## config.mk

```make
export PLATFORM = asap7
export DESIGN_NAME = conv3x3_mac_relu_flat
export DESIGN_NICKNAME = d
export VERILOG_FILES = /design/src/rtl/cnn_pkg.sv /design/src/rtl/conv3x3_mac_relu_if.sv /design/src/rtl/requant_relu_sat.sv /design/src/rtl/conv3x3_mac_relu.sv /design/src/flat_wrapper.sv
export SDC_FILE = /design/constraint.sdc
export NUM_CORES = 2
export LEC_CHECK = 0
export CORE_MARGIN = 1.5
export CORE_UTILIZATION = 38
export CORNER = TC
export CTS_CLUSTER_SIZE = 30
export DETAILED_ROUTE_END_ITERATION = 10
export DONT_BUFFER_PORTS = 1
export SLEW_MARGIN = 20
export SYNTH_ARGS = -nofsm -noshare
export SYNTH_HDL_FRONTEND = slang
export SYNTH_SLANG_ARGS = --single-unit
export TNS_END_PERCENT = 1
```

## constraint.sdc

```tcl
# times in ps, capacitances in fF
create_clock -name clk -period 1190 [get_ports clk]
set_input_delay 119 -clock clk [delete_from_list [all_inputs] [get_ports clk]]
set_output_delay 119 -clock clk [all_outputs]
set_load 2 [all_outputs]
```

## src/rtl/cnn_pkg.sv

```systemverilog
// rtl/cnn_pkg.sv - shared widths, limits and the int8 saturation helper for the CNN datapath
package cnn_pkg;

  localparam int DATA_W       = 8;
  localparam int BIAS_W       = 16;
  localparam int ACC_W        = 20;
  localparam int PROD_W       = 2 * DATA_W;
  localparam int ROW_W        = PROD_W + 2;
  localparam int NTAPS        = 9;
  localparam int CONV_LATENCY = 4;
  localparam int INT8_MAX     = 127;
  localparam int INT8_MIN     = -128;

  function automatic logic signed [DATA_W-1:0] sat_int8(input logic signed [ACC_W:0] v);
    if (v > INT8_MAX)
      return DATA_W'(INT8_MAX);
    else if (v < INT8_MIN)
      return DATA_W'(INT8_MIN);
    else
      return v[DATA_W-1:0];
  endfunction

endpackage

```

## src/rtl/conv3x3_mac_relu_if.sv

```systemverilog
// rtl/conv3x3_mac_relu_if.sv - weight-load, window and result signals of the 3x3 convolution stage
interface conv3x3_mac_relu_if;
  import cnn_pkg::*;

  logic                     w_load;
  logic signed [DATA_W-1:0] w_data;
  logic signed [BIAS_W-1:0] bias_in;
  logic [3:0]               shift;
  logic                     relu_en;
  logic                     weights_ready;
  logic                     valid_in;
  logic signed [DATA_W-1:0] win0, win1, win2, win3, win4, win5, win6, win7, win8;
  logic                     valid_out;
  logic signed [DATA_W-1:0] data_out;

  modport master (
    output w_load, w_data, bias_in, shift, relu_en, valid_in,
    output win0, win1, win2, win3, win4, win5, win6, win7, win8,
    input  weights_ready, valid_out, data_out
  );

  modport slave (
    input  w_load, w_data, bias_in, shift, relu_en, valid_in,
    input  win0, win1, win2, win3, win4, win5, win6, win7, win8,
    output weights_ready, valid_out, data_out
  );

endinterface

```

## src/rtl/requant_relu_sat.sv

```systemverilog
// rtl/requant_relu_sat.sv - round-half-up right shift, optional ReLU and int8 saturation, registered
module requant_relu_sat
  import cnn_pkg::*;
(
  input  logic                     clk,
  input  logic                     rst_n,
  input  logic                     valid_in,
  input  logic signed [ACC_W-1:0]  acc,
  input  logic [3:0]               shift,
  input  logic                     relu_en,
  output logic                     valid_out,
  output logic signed [DATA_W-1:0] data_out
);

  logic [ACC_W:0]           pow2;
  logic signed [ACC_W:0]    wide;
  logic signed [ACC_W:0]    shifted;
  logic signed [ACC_W:0]    relu_val;
  logic signed [DATA_W-1:0] sat_val;

  // One extra bit of headroom so adding the rounding constant can never wrap.
  always_comb begin
    pow2 = {{ACC_W{1'b0}}, 1'b1} << shift;
    wide = {acc[ACC_W-1], acc};
    if (shift != 4'd0)
      wide = wide + $signed(pow2 >> 1);
    shifted  = wide >>> shift;
    relu_val = (relu_en && shifted < 0) ? '0 : shifted;
    sat_val  = sat_int8(relu_val);
  end

  always_ff @(posedge clk or negedge rst_n) begin
    if (!rst_n) begin
      valid_out <= 1'b0;
      data_out  <= '0;
    end else begin
      valid_out <= valid_in;
      if (valid_in)
        data_out <= sat_val;
    end
  end

endmodule

```

## src/rtl/conv3x3_mac_relu.sv

```systemverilog
// rtl/conv3x3_mac_relu.sv - 3x3 signed convolution: serial weight load, 4-stage MAC pipeline, requantise
module conv3x3_mac_relu
  import cnn_pkg::*;
(
  input  logic              clk,
  input  logic              rst_n,
  conv3x3_mac_relu_if.slave bus
);

  logic signed [DATA_W-1:0] weight [NTAPS];
  logic signed [BIAS_W-1:0] bias;
  logic [3:0]               w_idx;
  logic                     weights_ready;
  logic signed [DATA_W-1:0] win [NTAPS];
  logic                     accept;

  assign win[0] = bus.win0;
  assign win[1] = bus.win1;
  assign win[2] = bus.win2;
  assign win[3] = bus.win3;
  assign win[4] = bus.win4;
  assign win[5] = bus.win5;
  assign win[6] = bus.win6;
  assign win[7] = bus.win7;
  assign win[8] = bus.win8;

  assign bus.weights_ready = weights_ready;
  assign accept            = bus.valid_in && weights_ready;

  // A beat at index 0 with a full set loaded begins a reload and withdraws ready.
  always_ff @(posedge clk or negedge rst_n) begin
    if (!rst_n) begin
      for (int i = 0; i < NTAPS; i++) weight[i] <= '0;
      bias          <= '0;
      w_idx         <= '0;
      weights_ready <= 1'b0;
    end else if (bus.w_load) begin
      weight[w_idx] <= bus.w_data;
      if (w_idx == 4'(NTAPS - 1)) begin
        bias          <= bus.bias_in;
        w_idx         <= '0;
        weights_ready <= 1'b1;
      end else begin
        w_idx <= w_idx + 4'd1;
        if (w_idx == 4'd0)
          weights_ready <= 1'b0;
      end
    end
  end

  logic                     s1_valid, s2_valid, s3_valid;
  logic signed [PROD_W-1:0] s1_prod [NTAPS];
  logic signed [ROW_W-1:0]  s2_row  [3];
  logic signed [ACC_W-1:0]  s3_acc;
  logic signed [BIAS_W-1:0] s1_bias, s2_bias;
  logic [3:0]               s1_shift, s2_shift, s3_shift;
  logic                     s1_relu, s2_relu, s3_relu;

  // Bias and requant controls ride with each window so a later reload cannot touch it.
  always_ff @(posedge clk or negedge rst_n) begin
    if (!rst_n) begin
      s1_valid <= 1'b0;
      s2_valid <= 1'b0;
      s3_valid <= 1'b0;
      for (int i = 0; i < NTAPS; i++) s1_prod[i] <= '0;
      for (int r = 0; r < 3; r++) s2_row[r] <= '0;
      s3_acc   <= '0;
      s1_bias  <= '0;
      s2_bias  <= '0;
      s1_shift <= '0;
      s2_shift <= '0;
      s3_shift <= '0;
      s1_relu  <= 1'b0;
      s2_relu  <= 1'b0;
      s3_relu  <= 1'b0;
    end else begin
      s1_valid <= accept;
      s2_valid <= s1_valid;
      s3_valid <= s2_valid;
      if (accept) begin
        for (int i = 0; i < NTAPS; i++)
          s1_prod[i] <= PROD_W'(win[i]) * PROD_W'(weight[i]);
        s1_bias  <= bias;
        s1_shift <= bus.shift;
        s1_relu  <= bus.relu_en;
      end
      if (s1_valid) begin
        for (int r = 0; r < 3; r++)
          s2_row[r] <= ROW_W'(s1_prod[3*r]) + ROW_W'(s1_prod[3*r+1]) + ROW_W'(s1_prod[3*r+2]);
        s2_bias  <= s1_bias;
        s2_shift <= s1_shift;
        s2_relu  <= s1_relu;
      end
      if (s2_valid) begin
        s3_acc   <= ACC_W'(s2_row[0]) + ACC_W'(s2_row[1]) + ACC_W'(s2_row[2]) + ACC_W'(s2_bias);
        s3_shift <= s2_shift;
        s3_relu  <= s2_relu;
      end
    end
  end

  requant_relu_sat u_requant (
    .clk       (clk),
    .rst_n     (rst_n),
    .valid_in  (s3_valid),
    .acc       (s3_acc),
    .shift     (s3_shift),
    .relu_en   (s3_relu),
    .valid_out (bus.valid_out),
    .data_out  (bus.data_out)
  );

endmodule

```

## src/flat_wrapper.sv

```systemverilog
// flat-port wrapper written by rule: the top's interface ports become plain ports
module conv3x3_mac_relu_flat import cnn_pkg::*;
  (clk, rst_n, bus_w_load, bus_w_data, bus_bias_in, bus_shift, bus_relu_en, bus_valid_in, bus_win0, bus_win1, bus_win2, bus_win3, bus_win4, bus_win5, bus_win6, bus_win7, bus_win8, bus_weights_ready, bus_valid_out, bus_data_out);
  conv3x3_mac_relu_if bus_i ();
  input  logic clk;
  input  logic rst_n;
  input wire logic [$bits(bus_i.w_load)-1:0] bus_w_load;
  input wire logic [$bits(bus_i.w_data)-1:0] bus_w_data;
  input wire logic [$bits(bus_i.bias_in)-1:0] bus_bias_in;
  input wire logic [$bits(bus_i.shift)-1:0] bus_shift;
  input wire logic [$bits(bus_i.relu_en)-1:0] bus_relu_en;
  input wire logic [$bits(bus_i.valid_in)-1:0] bus_valid_in;
  input wire logic [$bits(bus_i.win0)-1:0] bus_win0;
  input wire logic [$bits(bus_i.win1)-1:0] bus_win1;
  input wire logic [$bits(bus_i.win2)-1:0] bus_win2;
  input wire logic [$bits(bus_i.win3)-1:0] bus_win3;
  input wire logic [$bits(bus_i.win4)-1:0] bus_win4;
  input wire logic [$bits(bus_i.win5)-1:0] bus_win5;
  input wire logic [$bits(bus_i.win6)-1:0] bus_win6;
  input wire logic [$bits(bus_i.win7)-1:0] bus_win7;
  input wire logic [$bits(bus_i.win8)-1:0] bus_win8;
  output wire logic [$bits(bus_i.weights_ready)-1:0] bus_weights_ready;
  output wire logic [$bits(bus_i.valid_out)-1:0] bus_valid_out;
  output wire logic [$bits(bus_i.data_out)-1:0] bus_data_out;
  assign bus_i.w_load = bus_w_load;
  assign bus_i.w_data = bus_w_data;
  assign bus_i.bias_in = bus_bias_in;
  assign bus_i.shift = bus_shift;
  assign bus_i.relu_en = bus_relu_en;
  assign bus_i.valid_in = bus_valid_in;
  assign bus_i.win0 = bus_win0;
  assign bus_i.win1 = bus_win1;
  assign bus_i.win2 = bus_win2;
  assign bus_i.win3 = bus_win3;
  assign bus_i.win4 = bus_win4;
  assign bus_i.win5 = bus_win5;
  assign bus_i.win6 = bus_win6;
  assign bus_i.win7 = bus_win7;
  assign bus_i.win8 = bus_win8;
  assign bus_weights_ready = bus_i.weights_ready;
  assign bus_valid_out = bus_i.valid_out;
  assign bus_data_out = bus_i.data_out;
  conv3x3_mac_relu u_core (.clk(clk), .rst_n(rst_n), .bus(bus_i));
endmodule
```

==> reports/qor.txt <==
worst slew pin tran - 274 ps
most common cell in the synthesized netlist - INVx1
largest net degree at the start of global routing - 185
Port-buffer cells - 0
vias per inst - 7.23
Std-Cell Rows - 148
final setup fails - 0
setup TNS - 0 ps
Max Freq - 1160 MHz
share of cells above drive strength 1 - 30.9%
CTS Buffer Depth - 3
Initial Util - 38.3%
vias in the first global route - 36,480
Avg Synthesized Cell Area - 0.124 sq um
Filler cells - 7,930
TritonCTS buffer count - 24
critical path class - flip-flop to flip-flop
Sink Count - 370
final hold vios - 0
critical path arrival - 947 ps
Post-synth ARST share - 100%
Area Overhead vs Synth - 3.83%
setup bufs post-CTS - 0
CP max FO - 10
dpl hpwl - 10,200 um
clk_skew - 13.2 ps
Mapped Area - 613 sq um
RSZ-0062 raised after global routing - false
slew margin rel. - 14.5%
CORE AREA - 1600 sq um
Clock transition at path regs - 17 ps
Die Ht - 43.2 um
dominant register cell in the synthesized netlist - DFFASRHQNx1
Final Non-Filler Cells - 5,508
DR vias - 39,830
CTS root buf - BUFx8
drt drc - 0
final hold slack - 10.6 ps
Resized Gates After CTS - 0
Max Slew Vio Count - 0
CP Launch Type - flip-flop
Antenna Cells - 0
Boundary Pins - 115
fin nets - 5,765
run status - finished, final reports clean
Tmin final - 865 ps
worst min path class - input port to asynchronous set/reset pin
Synth top cells by count - 1,028 x INVx1, 541 x FAx1, 465 x AND2x2
Die Width - 43.2 um
routed wire length - 13,100 um
CTS tree - built
Placer Congestion - 0.574
FF-to-FF path depth - 24
Clk Latency, worst-skew pair - 105 ps
GRT Util Overall - 8.43%
MaxCap Viol Count - 0
placed insts - 5,457
# hold bufs at CTS - 1
GRT Residual Overflow - 0
first-pass GRT wire length - 20,400 um
Synth cell types - 48
WP data required - 1271 ps
post-synthesis cell count - 4,950
full die area - 1860 sq um
top cells by area, synth - DFFASRHQNx1 23%, FAx1 18%, XNOR2x2 7.4%
area leader, netlist - DFFASRHQNx1
H-tree depth - 1
Synth Warn # - 1
Wirelength per Cell - 2.38 um
area share of the largest cell type after synthesis - 22.9%
endpoint class of the critical path - flip-flop
1st-iter DRT viols - 1,057
Seq cells post-synth - 370
Final period util - 72.7%
Final ANT Viol Nets - 0
Seq/Total Area, Yosys - 22.9%
DRT Pass-1 Iters - 4
==> flip-flops by register name (all words and copies together), names as in the netlist, 8 cells and up <==
signal	count
u_core.u_requant.data_out	8
u_core.s3_acc	20
u_core.s2_row	54
u_core.s1_prod	144
u_core.s2_bias	16
u_core.bias	16
u_core.s1_bias	16
u_core.weight	72
==> metrics by stage <==
| step | setup WS, ps | utilization (%) | cell area, sq um |
|---|---|---|---|
| 6_report | 325 | 39.7 | 637 |
| 5_1_grt | 291 | 39.7 | 637 |
| 4_1_cts | 317 | 39.6 | 634 |
| 3_5_place_dp | 320 | 38.9 | 624 |
| 3_3_place_gp | 329 | 38.9 | 624 |
| 2_1_floorplan | 358 | - | 630 |
==> cells in the final DEF, fill, tap and decap left out, drive strengths merged <==
cell       Yosys  layout
AND2         467     467
AO21         276     276
AO22          13      13
CKINVDC        0       3
DFFASRHQN    370     370
OR5           10      10
OR2           54      54
FA           541     541
XNOR2        284     284
AND3         150     150
TIEHI          1     370
NOR3          11      11
AOI21         37      37
NOR2         246     246
OA211        109     109
OR4           19      19
AND5           6       6
OA33           2       2
OAI21         33      33
NAND2        293     293
AO211          6       6
INV         1032    1043
AO221         10      10
NAND3          5       5
AO31           1       1
AND4          34      34
AOI22          9       9
AO32          12      12
BUF          246      50
AOI221         5       5
OR3           69      69
OA31           7       7
OA22          10      10
XOR2         142     142
OA21         236     236
AOI211        13      13
OAI22          3       3
OA222          2       2
MAJ          185     185
OA221          1       1
==> cell families (layout without fill, tap and decap cells) <==
family	after synthesis	after routing	share of synthesized area (%)
XOR/XNOR	426	426	11.1
other	1	370	0.00713
AO/OA/AOI/OAI	785	785	13.7
buffers and inverters	1278	1096	10.4
adder cells (fa/ha/maj)	726	726	22.0
AND/OR/NAND/NOR	1364	1364	19.9
flip-flops	370	370	22.9
==> area by class of cell <==
| type | count | area, sq um | share of cell area, % |
|---|---|---|---|
| clock buffer | 30 | 8.51 | 1.34 |
| clock inverter | 14 | 2.07 | 0.325 |
| inverter | 1032 | 45.3 | 7.12 |
| multi-input combinational | 3301 | 409 | 64.2 |
| sequential | 370 | 140 | 22.0 |
| tap | 371 | 10.8 | 1.70 |
| tie | 370 | 16.2 | 2.54 |
| timing repair buffer | 20 | 4.53 | 0.712 |
==> layer usage <==
metal / wire [um] / global-route usage [%]
M6: 0 / 0
M4: 1230 / 1.88
M3: 6560 / 17.3
M5: 335 / 1.29
M2: 4970 / 20.6
M7: 0 / 0
==> worst max-delay path, cell delays in order (launching register included) <==
cell         delay (ps)
DFFASRHQNx1          86
INVx1                55
AND2x2               31
XNOR2x2              36
FAx1                 65
XOR2x2               48
FAx1                 63
OR3x1                43
INVx1                15
FAx1                 19
INVx1                17
FAx1                 19
INVx1                20
FAx1                 19
INVx1                20
FAx1                 27
MAJx2                39
MAJx2                31
MAJx2                30
MAJx2                32
FAx1                 25
XNOR2x2              35
XNOR2x2              35
NAND2x1              10
OA21x2               22
==> path summary, 6_finish.rpt <==
check                                                    from                              to  slack, ps
max in group asynchronous                               rst_n   u_core.weight[47]$_DFFE_PN0P_        905
worst max-delay path            u_core.weight[40]$_DFFE_PN0P_  u_core.s1_prod[94]$_DFFE_PN0P_        325
worst max register to register  u_core.weight[40]$_DFFE_PN0P_  u_core.s1_prod[94]$_DFFE_PN0P_        325
worst min register to register     u_core.s2_relu$_DFFE_PN0P_      u_core.s3_relu$_DFFE_PN0P_         59
worst min-delay path                                    rst_n   u_core.weight[23]$_DFFE_PN0P_         11
min in group clk                                bus_w_data[6]   u_core.weight[38]$_DFFE_PN0P_         18
Power is left out: the tool's default activity adds up to more than one toggle a clock period on the data nets, which glitch-free logic cannot reach.
